`src/rtl/spi_read_fetcher.sv`:
```
// SPI flash read sequencer: sends CMD_BYTE and a 24-bit address on io[0], then
// clocks in len bytes from io[1] and presents each one with a strobe.
module spi_read_fetcher #(
  parameter logic [7:0] CMD_BYTE = 8'h03
) (
  input  logic        clk,
  input  logic        rst_n,
  input  logic        start,
  input  logic [23:0] addr,
  input  logic [3:0]  len,
  input  logic        abort,
  output logic        busy,
  output logic        done,
  output logic        byte_valid,
  output logic [7:0]  byte_data,
  output logic [3:0]  byte_index,
  output logic        spi_cs,
  output logic        spi_sclk,
  output logic        spi_out0,
  output logic        spi_dir0,
  input  logic        spi_in1
);

  typedef enum logic [2:0] {S_IDLE, S_CMD, S_ADDR, S_DATA, S_DONE} state_t;

  state_t      state_q, state_d;
  logic        phase_q, phase_d;      // 0 = phase A (sclk low), 1 = phase B
  logic [4:0]  bit_cnt_q, bit_cnt_d;
  logic [31:0] tx_q, tx_d;
  logic [7:0]  rx_q, rx_d;
  logic [4:0]  len_q, len_d;          // byte count 1..16
  logic [4:0]  byte_cnt_q, byte_cnt_d;
  logic        byte_valid_q, byte_valid_d;
  logic [7:0]  byte_data_q, byte_data_d;
  logic [3:0]  byte_index_q, byte_index_d;

  always_ff @(posedge clk or negedge rst_n) begin
    if (!rst_n) begin
      state_q      <= S_IDLE;
      phase_q      <= 1'b0;
      bit_cnt_q    <= '0;
      tx_q         <= '0;
      rx_q         <= '0;
      len_q        <= '0;
      byte_cnt_q   <= '0;
      byte_valid_q <= 1'b0;
      byte_data_q  <= '0;
      byte_index_q <= '0;
    end else begin
      state_q      <= state_d;
      phase_q      <= phase_d;
      bit_cnt_q    <= bit_cnt_d;
      tx_q         <= tx_d;
      rx_q         <= rx_d;
      len_q        <= len_d;
      byte_cnt_q   <= byte_cnt_d;
      byte_valid_q <= byte_valid_d;
      byte_data_q  <= byte_data_d;
      byte_index_q <= byte_index_d;
    end
  end

  always_comb begin
    state_d      = state_q;
    phase_d      = phase_q;
    bit_cnt_d    = bit_cnt_q;
    tx_d         = tx_q;
    rx_d         = rx_q;
    len_d        = len_q;
    byte_cnt_d   = byte_cnt_q;
    byte_valid_d = 1'b0;
    byte_data_d  = byte_data_q;
    byte_index_d = byte_index_q;

    case (state_q)
      S_IDLE: begin
        phase_d = 1'b0;
        if (start) begin
          state_d    = S_CMD;
          tx_d       = {CMD_BYTE, addr};
          len_d      = (len == 4'd0) ? 5'd16 : {1'b0, len};
          bit_cnt_d  = '0;
          byte_cnt_d = '0;
        end
      end
      S_CMD, S_ADDR: begin
        phase_d = ~phase_q;
        if (phase_q) begin
          tx_d      = {tx_q[30:0], 1'b0};
          bit_cnt_d = bit_cnt_q + 5'd1;
          if (state_q == S_CMD && bit_cnt_q == 5'd7) begin
            state_d   = S_ADDR;
            bit_cnt_d = '0;
          end else if (state_q == S_ADDR && bit_cnt_q == 5'd23) begin
            state_d   = S_DATA;
            bit_cnt_d = '0;
          end
        end
      end
      S_DATA: begin
        phase_d = ~phase_q;
        // The edge ending phase B is the sample point for io[1].
        if (phase_q) begin
          rx_d      = {rx_q[6:0], spi_in1};
          bit_cnt_d = bit_cnt_q + 5'd1;
          if (bit_cnt_q[2:0] == 3'd7) begin
            byte_valid_d = 1'b1;
            byte_data_d  = {rx_q[6:0], spi_in1};
            byte_index_d = byte_cnt_q[3:0];
            byte_cnt_d   = byte_cnt_q + 5'd1;
            if (byte_cnt_q + 5'd1 == len_q) state_d = S_DONE;
          end
        end
      end
      S_DONE: begin
        phase_d = 1'b0;
        state_d = S_IDLE;
      end
      default: state_d = S_IDLE;
    endcase

    // Abort wins over everything, including a byte completing on the same edge.
    if (abort && state_q != S_IDLE) begin
      state_d      = S_IDLE;
      phase_d      = 1'b0;
      byte_valid_d = 1'b0;
      byte_data_d  = byte_data_q;
      byte_index_d = byte_index_q;
      byte_cnt_d   = byte_cnt_q;
      rx_d         = rx_q;
    end
  end

  logic tx_phase;
  assign tx_phase   = (state_q == S_CMD) || (state_q == S_ADDR);
  assign spi_cs     = tx_phase || (state_q == S_DATA);
  assign spi_sclk   = spi_cs && phase_q;
  assign spi_out0   = tx_phase && tx_q[31];
  assign spi_dir0   = ~tx_phase;
  assign busy       = (state_q != S_IDLE);
  assign done       = (state_q == S_DONE);
  assign byte_valid = byte_valid_q;
  assign byte_data  = byte_data_q;
  assign byte_index = byte_index_q;

endmodule

```
`config.mk`:
```
export PLATFORM = asap7
export DESIGN_NAME = spi_read_fetcher
export DESIGN_NICKNAME = d
export VERILOG_FILES = /design/src/rtl/spi_read_fetcher.sv
export SDC_FILE = /design/constraint.sdc
export NUM_CORES = 1
export LEC_CHECK = 0
export BUFFER_PORTS_ARGS = -buffer_cell BUFx2_ASAP7_75t_R
export CAP_MARGIN = 20
export CORE_MARGIN = 2.5
export CORE_UTILIZATION = 55
export CORNER = BC
export CTS_CLUSTER_SIZE = 10
export DETAILED_ROUTE_END_ITERATION = 12
export PLACE_DENSITY_LB_ADDON = 0.15
export SLEW_MARGIN = 40
export SYNTH_ARGS = -nofsm -noshare
export SYNTH_HDL_FRONTEND = slang
export SYNTH_SLANG_ARGS = --single-unit
export TNS_END_PERCENT = 1
```
`constraint.sdc`:
```
# times in ps, capacitances in fF
create_clock -name clk -period 590 [get_ports clk]
set_input_delay 177 -clock clk [delete_from_list [all_inputs] [get_ports clk]]
set_output_delay 177 -clock clk [all_outputs]
set_load 1 [all_outputs]
```
### Word level (Yosys, flattened, before mapping)

Cells that the tools add are included.

* register bits: 71
* bits of input ports: 33
* output and inout port bits: 19
* word-level logic and storage cells: 85

* equality and inequality tests: 18
* muxes and demuxes: 28
* reduce and logical (&&, ||, !) cells: 24
* bitwise gates (word level): 3
* $add $sub $neg: 2

Operators by type and width (count)
* 32-bit two-way mux: 2
* 32-bit one-hot mux with 2 select lines: 1
* 5-bit two-way mux: 8
* 3-bit two-way mux: 8
* 3-bit != test, second input constant: 5
* 5-bit one-hot mux with 3 select lines: 1
* 5-bit by 1-bit adder with 5-bit output, second input constant: 2
* 5-bit one-hot mux with 2 select lines: 1
* 3-bit one-hot mux with 3 select lines: 1
* 3-bit nonzero test: 3
* 2-bit != test, second input constant: 4
* 4-bit AND reduction: 2
* 3-bit by 2-bit equality test with 1-bit output, second input constant: 2
* 3-bit equality test, second input constant: 2
* 3-bit AND reduction: 2
* 6-bit AND reduction: 1
* 5-bit by 3-bit equality test with 1-bit output, second input constant: 1
* 5-bit equality test: 1
* 5-bit equality test, second input constant: 1
* 1-bit logical AND: 5
* 1-bit two-way mux: 5
* 5-bit AND reduction: 1
* 4-bit logical NOT: 1
* 4-bit != test, second input constant: 1
* 9 further kinds: 14

### Logic depth before layout (Yosys ltp)

Gate-level depths: netlist (run 1).

* depth after elaboration: 7
* depth in mapped cells: 8
* mapped depth without buffers: 7

### Least setup slack after synthesis (run 1)

Ideal clock, no wire load.

* path kind: reg-to-output
* start: reg state_q[0]
* end: out spi_out0
* cell stages (with the launch flop): 7
* path slack: 263.6 ps
* data arrival time: 149.4 ps
* data required time: 413.0 ps
* path buffers: 2
* cell sequence: DFFASRHQNx1 -> XOR2x1 -> AND2x4 -> INVx2 -> BUFx3 -> BUFx2 -> NOR2x1

* word-level cells in the longest chain between the ends: 3
* elaborated cells between the ends (all ways): 4
* classes of those cells: eq/ne (2); reduce/logical (2)

Ends and longest elaborated chain
* start, declared: RTL line 26 `state_t state_q, state_d;`
* start signal, assigned: RTL line 50 `state_q <= state_d;`
* 3-bit by 1-bit equality test with 1-bit output / 3-bit by 2-bit equality test with 1-bit output (equally long branches): RTL line 135 `assign tx_phase = (state_q == S_CMD) || (state_q == S_ADDR);`
* 1-bit logical OR (*): RTL line 135
* 1-bit logical AND (*): RTL line 138 `assign spi_out0 = tx_phase && tx_q[31];`
* end, declared: RTL line 19 `output logic spi_out0,`

Every way passes the cells marked *; elsewhere a longest branch is shown, timed or not.

### Worst setup path in the final report (run 1)

Ends and elaborated chain as after synthesis.

==> results of run 1 <==
## path summary, 6_finish.rpt
check                           startpoint       endpoint  slack, ps  depth (start not counted)
worst max-delay path            state_q[0]       spi_out0        163                          5
max in group asynchronous            rst_n        tx_q[0]        391                          2
min in group asynchronous            rst_n  byte_index[3]        134                          1
worst min register to register    tx_q[27]       tx_q[27]         38                          1
worst min-delay path              tx_q[27]       tx_q[27]         38                          1
worst max register to register  state_q[0]        tx_q[9]        282                          7
## logic make-up (layout without fill, tap and decap cells)
| logic type | count (synthesis) | count (layout) | share of synthesized area (%) |
|---|---|---|---|
| AO/OA/AOI/OAI | 108 | 108 | 22.6 |
| buffers and inverters | 48 | 97 | 6.22 |
| flip-flops | 71 | 71 | 50.2 |
| other | 1 | 71 | 0.0815 |
| AND/OR/NAND/NOR | 100 | 100 | 17.1 |
| XOR/XNOR | 13 | 13 | 3.91 |
## Yosys cell counts
cell type,n
AND2x2_ASAP7_75t_R,11
AND2x4_ASAP7_75t_R,2
AND3x1_ASAP7_75t_R,16
AND4x1_ASAP7_75t_R,4
AND5x1_ASAP7_75t_R,1
AO21x1_ASAP7_75t_R,12
AO21x2_ASAP7_75t_R,1
AO221x1_ASAP7_75t_R,1
AO22x1_ASAP7_75t_R,1
AO32x1_ASAP7_75t_R,1
AOI21x1_ASAP7_75t_R,36
BUFx2_ASAP7_75t_R,10
BUFx3_ASAP7_75t_R,6
BUFx4f_ASAP7_75t_R,2
BUFx6f_ASAP7_75t_R,5
DFFASRHQNx1_ASAP7_75t_R,71
INVx1_ASAP7_75t_R,23
INVx2_ASAP7_75t_R,2
NAND2x1_ASAP7_75t_R,40
NAND2x2_ASAP7_75t_R,1
NOR2x1_ASAP7_75t_R,8
NOR3x1_ASAP7_75t_R,1
OA211x2_ASAP7_75t_R,24
OA21x2_ASAP7_75t_R,16
OA22x2_ASAP7_75t_R,2
OAI21x1_ASAP7_75t_R,14
OR2x2_ASAP7_75t_R,3
OR3x1_ASAP7_75t_R,9
OR4x1_ASAP7_75t_R,3
OR5x1_ASAP7_75t_R,1
TIEHIx1_ASAP7_75t_R,1
XNOR2x2_ASAP7_75t_R,9
XOR2x1_ASAP7_75t_R,1
XOR2x2_ASAP7_75t_R,3
## power by group through the flow
stage	clock [mW]	sequential (mW)	combinational [mW]
final	0.112	0.372	0.610
after global routing	0.120	0.378	0.643
after CTS	0.114	0.372	0.614
after detailed placement	0	0.378	0.612
after global placement	0	0.377	0.586
after floorplan	0	0.353	0.589
## area by class of cell
type	count	area, µm²	share of cell area, %
timing repair buffer	56	4.58	7.31
clock buffer	14	1.33	2.12
sequential	71	26.9	43.0
tap	70	2.04	3.26
inverter	25	1.12	1.79
tie	71	3.11	4.96
multi-input combinational	221	23.4	37.3
clock inverter	2	0.160	0.256
## per-stage QoR
step           instances  utilization [%]
2_1_floorplan        411                -
4_1_cts              529             67.1
3_5_place_dp         513             65.5
3_3_place_gp         510             65.0
5_1_grt              530             67.4
6_report             530             67.4
## per-layer routing
layer / vias to the layer above / part of all wire, % / GRT usage [%]
M1: 1317 / - / -
M2: 1897 / 36 / 11.7
M3: 210 / 46 / 9.21
M4: 55 / 10 / 2.15
M5: 0 / 7.2 / 3.01
M6: 0 / 0 / 0
M7: - / 0 / 0
## sequential cells by signal, indices dropped and copies added, names as in the netlist
name / cells
byte_cnt_q: 5
len_q: 5
byte_data: 8
tx_q: 32
state_q: 3
phase_q: 1
rx_q: 7
byte_valid: 1
bit_cnt_q: 5
byte_index: 4
## worst register-to-register path, stage by stage, from the launching register on
cell and delay [ps]:
DFFASRHQNx1_ASAP7_75t_R 75, XOR2x1_ASAP7_75t_R 33, AND2x4_ASAP7_75t_R 19, INVx2_ASAP7_75t_R 38
AOI21x1_ASAP7_75t_R 56, BUFx6f_ASAP7_75t_R 33, OA211x2_ASAP7_75t_R 32, AOI21x1_ASAP7_75t_R 9
==> impl_metrics.env, run 1 <==
export IMPL_grt_max_degree=72
export IMPL_boundaryPins=52
export IMPL_final_hold_worst_slack_ps=37.7
export IMPL_cts_max_path_buffers=2
export IMPL_critical_path_slowest_cell="DFFASRHQNx1_ASAP7_75t_R"
export IMPL_cellInternalPower_mw=0.637
export IMPL_hold_path_class="reg2reg"
export IMPL_fin_crit_sh_pct=72.4
export IMPL_fraction_of_synthesized_cell_area_taken_by_the_top_area_cell_type_pct=50.2
export IMPL_buffer_ports_inserted=51
export IMPL_groute_usage_overall_pct=5.28
export IMPL_synthToLayoutAreaGrowth_pct=16.7
export IMPL_ctsResizeCount=0
export IMPL_critical_path_startpoint_type="flip-flop"
export IMPL_drt_iter0_drc=102
export IMPL_seq_power_share_pct=34.0
export IMPL_detail_route_first_pass_iterations=3
export IMPL_synth_yosys_warnings=1
export IMPL_layout_common_cells="DFFASRHQNx1_ASAP7_75t_R (71), TIEHIx1_ASAP7_75t_R (71), BUFx2_ASAP7_75t_R (61)"
export IMPL_cts_buffers=9
export IMPL_diodes=0
export IMPL_layout_drive_gt1_share_pct=31.7
export IMPL_htree_num_levels=3
export IMPL_power_per_cell_area_nw_per_um2=17500
export IMPL_p_sw_mw=0.458
export IMPL_p_leak_nw=30.3
export IMPL_worst_slew_margin_rel_pct=71.1
export IMPL_post_synth_instance_area_um2=53.7
export IMPL_run_status="completed"
export IMPL_highest_cell_delay_on_the_worst_timing_path_ps=75
export IMPL_endpoint_kind="primary output"
export IMPL_post_synth_num_cell_types=34
export IMPL_fillers=532
export IMPL_synth_seq_cells=71
export IMPL_cts_tree="built"
export IMPL_rows=35
export IMPL_worst_path_clk_slew_ps=24
export IMPL_area_inside_the_core_boundary_um2=92.9
export IMPL_wire_length_of_the_first_global_routing_pass_um=1560
export IMPL_postLayoutSetupSlackWorst_ps=163
export IMPL_m3_wire_len_um=439
export IMPL_switching_share_pct=41.8
export IMPL_floorplan_initialDensity_pct=57.8
export IMPL_clock_sinks=71
export IMPL_max_freq_mhz=2340
export IMPL_netlist_instances=341
export IMPL_drc_violations_left=0
export IMPL_die_area_um2=221
export IMPL_final_setup_viol_count=0
export IMPL_yosys_top_cells_area="DFFASRHQNx1_ASAP7_75t_R (50%), AOI21x1_ASAP7_75t_R (7.8%), NAND2x1_ASAP7_75t_R (6.5%), OA211x2_ASAP7_75t_R (5.2%), OA21x2_ASAP7_75t_R (3.0%)"
export IMPL_hold_buffers=0
export IMPL_power_frac_comb_pct=55.8
export IMPL_cts_root_buffer="BUFx2_ASAP7_75t_R"
export IMPL_detail_route_antenna_nets=0
export IMPL_p_clk_share_pct=10.3
export IMPL_number_of_global_route_vias_before_repair=3212
export IMPL_post_place_ws_ps=193
export IMPL_m2_length_um=348
export IMPL_fin_area_um2=62.6
export IMPL_crit_family="flip-flops"
export IMPL_clock_latency_ps=47
export IMPL_global_route_overflow=0
export IMPL_worst_ir_drop_vdd_mv=6.14
export IMPL_worstPathCellList="XOR2x1 > AND2x4 > INVx2 > NOR2x1 > BUFx2"
export IMPL_worstPathMaxFanout=30
export IMPL_setup_total_negative_slack_ps=0
export IMPL_chipHeight_um=14.9
export IMPL_vias=3479
export IMPL_worstPathRequired_ps=413
export IMPL_wl_um=957
export IMPL_critical_path_arrival_ps=250
export IMPL_synthesis_area_per_instance_um2=0.157
export IMPL_m4WireLength_um=99
export IMPL_fin_crit_ps=427
export IMPL_power_total_mw=1.09
export IMPL_synth_seq_area_share_pct=50.2
export IMPL_post_drt_wl_per_cell_um=1.81
export IMPL_viasPerCell=6.56
export IMPL_skew_ps=4.65
export IMPL_gp_congestion=0.527
export IMPL_library_cell_occupying_the_most_area_in_the_post_synthesis_netlist="DFFASRHQNx1_ASAP7_75t_R"
export IMPL_post_cts_repair_setup_buffers=0
export IMPL_crit_type="reg2out"
export IMPL_crit_buf_inv=2
export IMPL_number_of_hold_slack_violations_in_the_final_timing_report=0
export IMPL_worst_pin_slew_ps=92.6
export IMPL_timing_max_cap_violations=0
export IMPL_die_w_um=14.9
export IMPL_final_max_slew_violation_count=0
export IMPL_dp_final_hpwl_um=700
export IMPL_placed_cell_area_um2=60.8
export IMPL_nets=488
export IMPL_grt_setup_unrepaired="no"
(Power assumes the default switching activity.)
==> run 2, diff against run 1 <==
==> constraint.sdc (replaced) <==
# times in ps, capacitances in fF
create_clock -name clk -period 400 [get_ports clk]
set_input_delay 120 -clock clk [delete_from_list [all_inputs] [get_ports clk]]
set_output_delay 120 -clock clk [all_outputs]
set_load 1 [all_outputs]
==> impl_metrics.env, run 2 (synthesis gave the netlist of run 1 again) <==
export IMPL_power_total_mw=1.59
export IMPL_hold_buffers=0
export IMPL_rows=35
export IMPL_gp_congestion=0.518
export IMPL_groute_usage_overall_pct=5.28
export IMPL_detail_route_antenna_nets=0
export IMPL_worst_path_clk_slew_ps=28
export IMPL_grt_max_degree=72
export IMPL_min_delay_worst_endpoint="tx_q[28]"
export IMPL_hold_path_class="reg2reg"
export IMPL_worst_slew_margin_rel_pct=67.2
export IMPL_critical_path_startpoint_type="flip-flop"
export IMPL_crit_type="reg2reg"
export IMPL_post_drt_wl_per_cell_um=1.82
export IMPL_clock_latency_ps=47
export IMPL_nets=489
export IMPL_synthToLayoutAreaGrowth_pct=16.8
export IMPL_critical_path_arrival_ps=385
export IMPL_timing_reg2reg_worst_path_depth=7
export IMPL_die_area_um2=221
export IMPL_layout_common_cells="DFFASRHQNx1_ASAP7_75t_R (71), TIEHIx1_ASAP7_75t_R (71), BUFx2_ASAP7_75t_R (60)"
export IMPL_clock_sinks=71
export IMPL_floorplan_initialDensity_pct=57.8
export IMPL_largest_register="tx_q"
export IMPL_cts_tree="built"
export IMPL_worstPathRequired_ps=432
export IMPL_ctsResizeCount=0
export IMPL_max_freq_mhz=2830
export IMPL_number_of_global_route_vias_before_repair=3154
export IMPL_dp_final_hpwl_um=708
export IMPL_post_cts_repair_setup_buffers=0
export IMPL_p_leak_nw=30.3
export IMPL_layout_drive_gt1_share_pct=31.9
export IMPL_vias=3537
export IMPL_boundaryPins=52
export IMPL_wl_um=966
export IMPL_drt_iter0_drc=95
export IMPL_die_w_um=14.9
export IMPL_power_per_cell_area_nw_per_um2=25400
export IMPL_setup_total_negative_slack_ps=0
export IMPL_whs_path_depth=1
export IMPL_post_place_ws_ps=58.3
export IMPL_fillers=507
export IMPL_drc_violations_left=0
export IMPL_viasPerCell=6.66
export IMPL_final_setup_viol_count=0
export IMPL_worst_ir_drop_vdd_mv=10.3
export IMPL_hold_path_startpoint="tx_q[28]"
export IMPL_largest_register_ffs=32
export IMPL_cts_root_buffer="BUFx2_ASAP7_75t_R"
export IMPL_diodes=0
export IMPL_area_inside_the_core_boundary_um2=92.9
export IMPL_m3_wire_len_um=442
export IMPL_cts_max_path_buffers=2
export IMPL_fin_crit_sh_pct=88.3
export IMPL_worstPathMaxFanout=45
export IMPL_highest_layer="M5"
export IMPL_worstReg2RegStart="state_q[1]"
export IMPL_detail_route_first_pass_iterations=4
export IMPL_grt_setup_unrepaired="no"
export IMPL_critical_path_reg2reg_endpoint="tx_q[18]"
export IMPL_skew_ps=5.10
export IMPL_global_route_overflow=0
export IMPL_m4WireLength_um=85
export IMPL_number_of_hold_slack_violations_in_the_final_timing_report=0
export IMPL_m2_length_um=368
export IMPL_final_max_slew_violation_count=0
export IMPL_postLayoutSetupSlackWorst_ps=46.8
export IMPL_timing_max_cap_violations=0
export IMPL_htree_num_levels=3
export IMPL_r2r_slack_ps=47
export IMPL_cts_buffers=9
export IMPL_endpoint_kind="flip-flop"
export IMPL_buffer_ports_inserted=51
export IMPL_fin_crit_ps=353
export IMPL_run_status="completed"
export IMPL_chipHeight_um=14.9
export IMPL_wire_length_of_the_first_global_routing_pass_um=1560
export IMPL_worst_pin_slew_ps=105
-- run 2: cell types whose count changed in the layout (fill, tap and decap cells not counted), sizes merged --
cell	delta
BUF	-3
INV	+4
-- run 2: power breakdown --
part | switching [mW] | internal (mW)
sequential | 0.118 | 0.431
combinational | 0.459 | 0.419
clock | 0.105 | 0.0573
-- run 2: routing by layer --
| metal | GRT usage, % | vias to the layer above |
|---|---|---|
| M7 | 0 | - |
| M3 | 9.40 | 206 |
| M2 | 11.9 | 1963 |
| M4 | 1.99 | 49 |
| M1 | - | 1319 |
| M6 | 0 | 0 |
| M5 | 2.70 | 0 |
-- run 2: final cells by class --
cell class / count / area, µm² / share of cell area, %
inverter: 25 / 1.12 / 1.79
clock inverter: 6 / 0.510 / 0.815
multi-input combinational: 221 / 23.4 / 37.3
timing repair buffer: 57 / 4.71 / 7.52
tie: 71 / 3.11 / 4.96
clock buffer: 10 / 0.889 / 1.42
sequential: 71 / 26.9 / 43.0
tap: 70 / 2.04 / 3.26
-- run 2: worst max-delay path by stage --
stage	from	end	slack, ps	cells after the start
final	state_q[1]	tx_q[18]	47	7
after global routing	state_q[1]	tx_q[18]	38	7
after CTS	state_q[1]	spi_out0	56	5
after detailed placement	abort	byte_cnt_q[1]	58	8
after global placement	abort	byte_cnt_q[1]	63	8
after floorplan	state_q[0]	spi_out0	131	6
-- run 2: stage by stage --
stage / utilization (%) / std cells / hold WS, ps / area (µm²)
after floorplan: - / 411 / 36.2 / 56.7
after global placement: 65.3 / 513 / 37.1 / 60.6
after detailed placement: 65.3 / 513 / 37.5 / 60.6
after CTS: 66.8 / 529 / 37.9 / 62.0
after global routing: 67.5 / 531 / 38.8 / 62.7
final: 67.5 / 531 / 38.0 / 62.7
-- run 2: worst max-delay path: stages (launching register included) --
cell,delay [ps]
DFFASRHQNx1_ASAP7_75t_R,78
XOR2x1_ASAP7_75t_R,28
AND2x4_ASAP7_75t_R,19
INVx2_ASAP7_75t_R,20
BUFx3_ASAP7_75t_R,49
AOI21x1_ASAP7_75t_R,60
OA211x2_ASAP7_75t_R,51
AOI21x1_ASAP7_75t_R,10
==> run 3, diff against run 2 <==
--- a/config.mk
+++ b/config.mk
@@ -5,13 +5,13 @@
 export SDC_FILE = /design/constraint.sdc
 export NUM_CORES = 1
 export LEC_CHECK = 0
-export BUFFER_PORTS_ARGS = -buffer_cell BUFx2_ASAP7_75t_R
 export CAP_MARGIN = 20
 export CORE_MARGIN = 2.5
 export CORE_UTILIZATION = 55
 export CORNER = BC
 export CTS_CLUSTER_SIZE = 10
 export DETAILED_ROUTE_END_ITERATION = 12
+export DONT_BUFFER_PORTS = 1
 export PLACE_DENSITY_LB_ADDON = 0.15
 export SLEW_MARGIN = 40
 export SYNTH_ARGS = -nofsm -noshare
==> impl_metrics.env, run 3 (synthesis gave the netlist of run 1 again) <==
export IMPL_run_status="completed"
export IMPL_final_hold_worst_slack_ps=37.6
export IMPL_cts_tree="built"
export IMPL_critical_path_arrival_ps=233
export IMPL_global_route_overflow=0
export IMPL_nets=437
export IMPL_clock_sinks=71
export IMPL_placed_cell_area_um2=57.1
export IMPL_worstReg2RegStart="state_q[0]"
export IMPL_grt_setup_unrepaired="no"
export IMPL_area_inside_the_core_boundary_um2=92.9
export IMPL_r2r_slack_ps=109
export IMPL_hold_buffers=0
export IMPL_fillers=512
export IMPL_skew_ps=5.27
export IMPL_worst_path_clk_slew_ps=27
export IMPL_final_max_slew_violation_count=0
export IMPL_fin_crit_sh_pct=88.2
export IMPL_vias=3334
export IMPL_ctsResizeCount=0
export IMPL_critical_path_slowest_cell="DFFASRHQNx1_ASAP7_75t_R"
export IMPL_crit_family="flip-flops"
export IMPL_diodes=0
export IMPL_timing_reg2reg_worst_path_depth=7
export IMPL_critical_path_reg2reg_endpoint="byte_cnt_q[1]"
export IMPL_worstPathMaxFanout=24
export IMPL_die_w_um=14.9
export IMPL_largest_register_ffs=32
export IMPL_detail_route_antenna_nets=0
export IMPL_wire_length_of_the_first_global_routing_pass_um=1480
export IMPL_synthToLayoutAreaGrowth_pct=9.35
export IMPL_hold_path_class="reg2reg"
export IMPL_drc_violations_left=0
export IMPL_crit_type="reg2out"
export IMPL_buffer_ports_inserted=0
export IMPL_cts_buffers=9
export IMPL_worstPathRequired_ps=280
export IMPL_number_of_hold_slack_violations_in_the_final_timing_report=0
export IMPL_endpoint_kind="primary output"
export IMPL_fin_crit_ps=353
export IMPL_cts_root_buffer="BUFx2_ASAP7_75t_R"
export IMPL_grt_max_degree=72
export IMPL_chipHeight_um=14.9
export IMPL_gp_congestion=0.520
export IMPL_fin_area_um2=58.7
export IMPL_layout_drive_gt1_share_pct=23.0
export IMPL_timing_max_cap_violations=0
export IMPL_worst_slew_margin_rel_pct=71.6
export IMPL_layout_common_cells="DFFASRHQNx1_ASAP7_75t_R (71), TIEHIx1_ASAP7_75t_R (71), NAND2x1_ASAP7_75t_R (40)"
export IMPL_highest_cell_delay_on_the_worst_timing_path_ps=76
export IMPL_hold_path_startpoint="tx_q[26]"
export IMPL_min_delay_worst_endpoint="tx_q[26]"
export IMPL_drt_iter0_drc=116
export IMPL_clock_latency_ps=47
export IMPL_groute_usage_overall_pct=5.08
export IMPL_wl_um=935
export IMPL_worst_pin_slew_ps=90.8
export IMPL_detail_route_first_pass_iterations=4
export IMPL_number_of_global_route_vias_before_repair=2908
export IMPL_max_freq_mhz=2840
export IMPL_critical_path_startpoint_type="flip-flop"
export IMPL_setup_total_negative_slack_ps=0
export IMPL_final_setup_viol_count=0
export IMPL_dp_final_hpwl_um=700
export IMPL_die_area_um2=221
export IMPL_htree_num_levels=3
export IMPL_post_drt_wl_per_cell_um=1.96
export IMPL_worstPathCellList="XOR2x1 > AND2x4 > INVx2 > NOR2x1"
export IMPL_largest_register="tx_q"
export IMPL_crit_buf_inv=1
export IMPL_floorplan_initialDensity_pct=57.8
export IMPL_boundaryPins=52
export IMPL_whs_path_depth=1
export IMPL_cts_max_path_buffers=2
export IMPL_viasPerCell=6.97
export IMPL_post_cts_repair_setup_buffers=0
export IMPL_rows=35
-- run 3: cell count changes in the layout (fill, tap and decap cells not counted), moves of 2 or more --
cell                 delta
INVx3_ASAP7_75t_R       -2
BUFx6f_ASAP7_75t_R      +2
BUFx2_ASAP7_75t_R      -51
BUFx16f_ASAP7_75t_R     -2
-- run 3: area by class of cell --
class	instances	area [µm²]	share of cell area, %
tap	70	2.04	3.48
timing repair buffer	5	0.554	0.944
inverter	25	1.12	1.91
tie	71	3.11	5.29
sequential	71	26.9	45.9
clock inverter	3	0.277	0.472
multi-input combinational	221	23.4	39.8
clock buffer	12	1.30	2.21
-- run 3: worst register-to-register path: stages (launching register included) --
cell	delay [ps]
DFFASRHQNx1_ASAP7_75t_R	76
INVx1_ASAP7_75t_R	21
AND5x1_ASAP7_75t_R	52
NAND2x1_ASAP7_75t_R	34
INVx2_ASAP7_75t_R	43
NAND2x1_ASAP7_75t_R	24
AO21x1_ASAP7_75t_R	22
OAI21x1_ASAP7_75t_R	6
-- run 3: how the worst max path moves through the flow --
stage	start	cells past startpoint	endpoint	slack, ps
after floorplan	state_q[0]	6	spi_out0	131
after global placement	abort	7	byte_cnt_q[1]	83
after detailed placement	abort	7	byte_cnt_q[1]	78
after CTS	state_q[0]	4	spi_out0	48
after global routing	state_q[0]	4	spi_out0	37
final	state_q[0]	4	spi_out0	47
-- run 3: stage by stage --
step	util [%]	worst slack (ps)	instances
2_1_floorplan	-	131	411
3_3_place_gp	61.2	82.8	461
3_5_place_dp	61.5	78.1	463
4_1_cts	63.2	47.6	478
5_1_grt	63.2	36.9	478
6_report	63.2	47.3	478
-- run 3: layer usage --
metal | vias up | track usage, % | wire length (µm)
M6 | 0 | 0 | 0
M5 | 2 | 3.58 | 93
M2 | 1882 | 11.5 | 355
M1 | 1214 | - | -
M4 | 54 | 1.94 | 85
M3 | 182 | 8.22 | 401
M7 | - | 0 | 0
Power of run 3 is not shown: default switching activity piles up to over one toggle a cycle in this logic, so the estimate is an artifact.
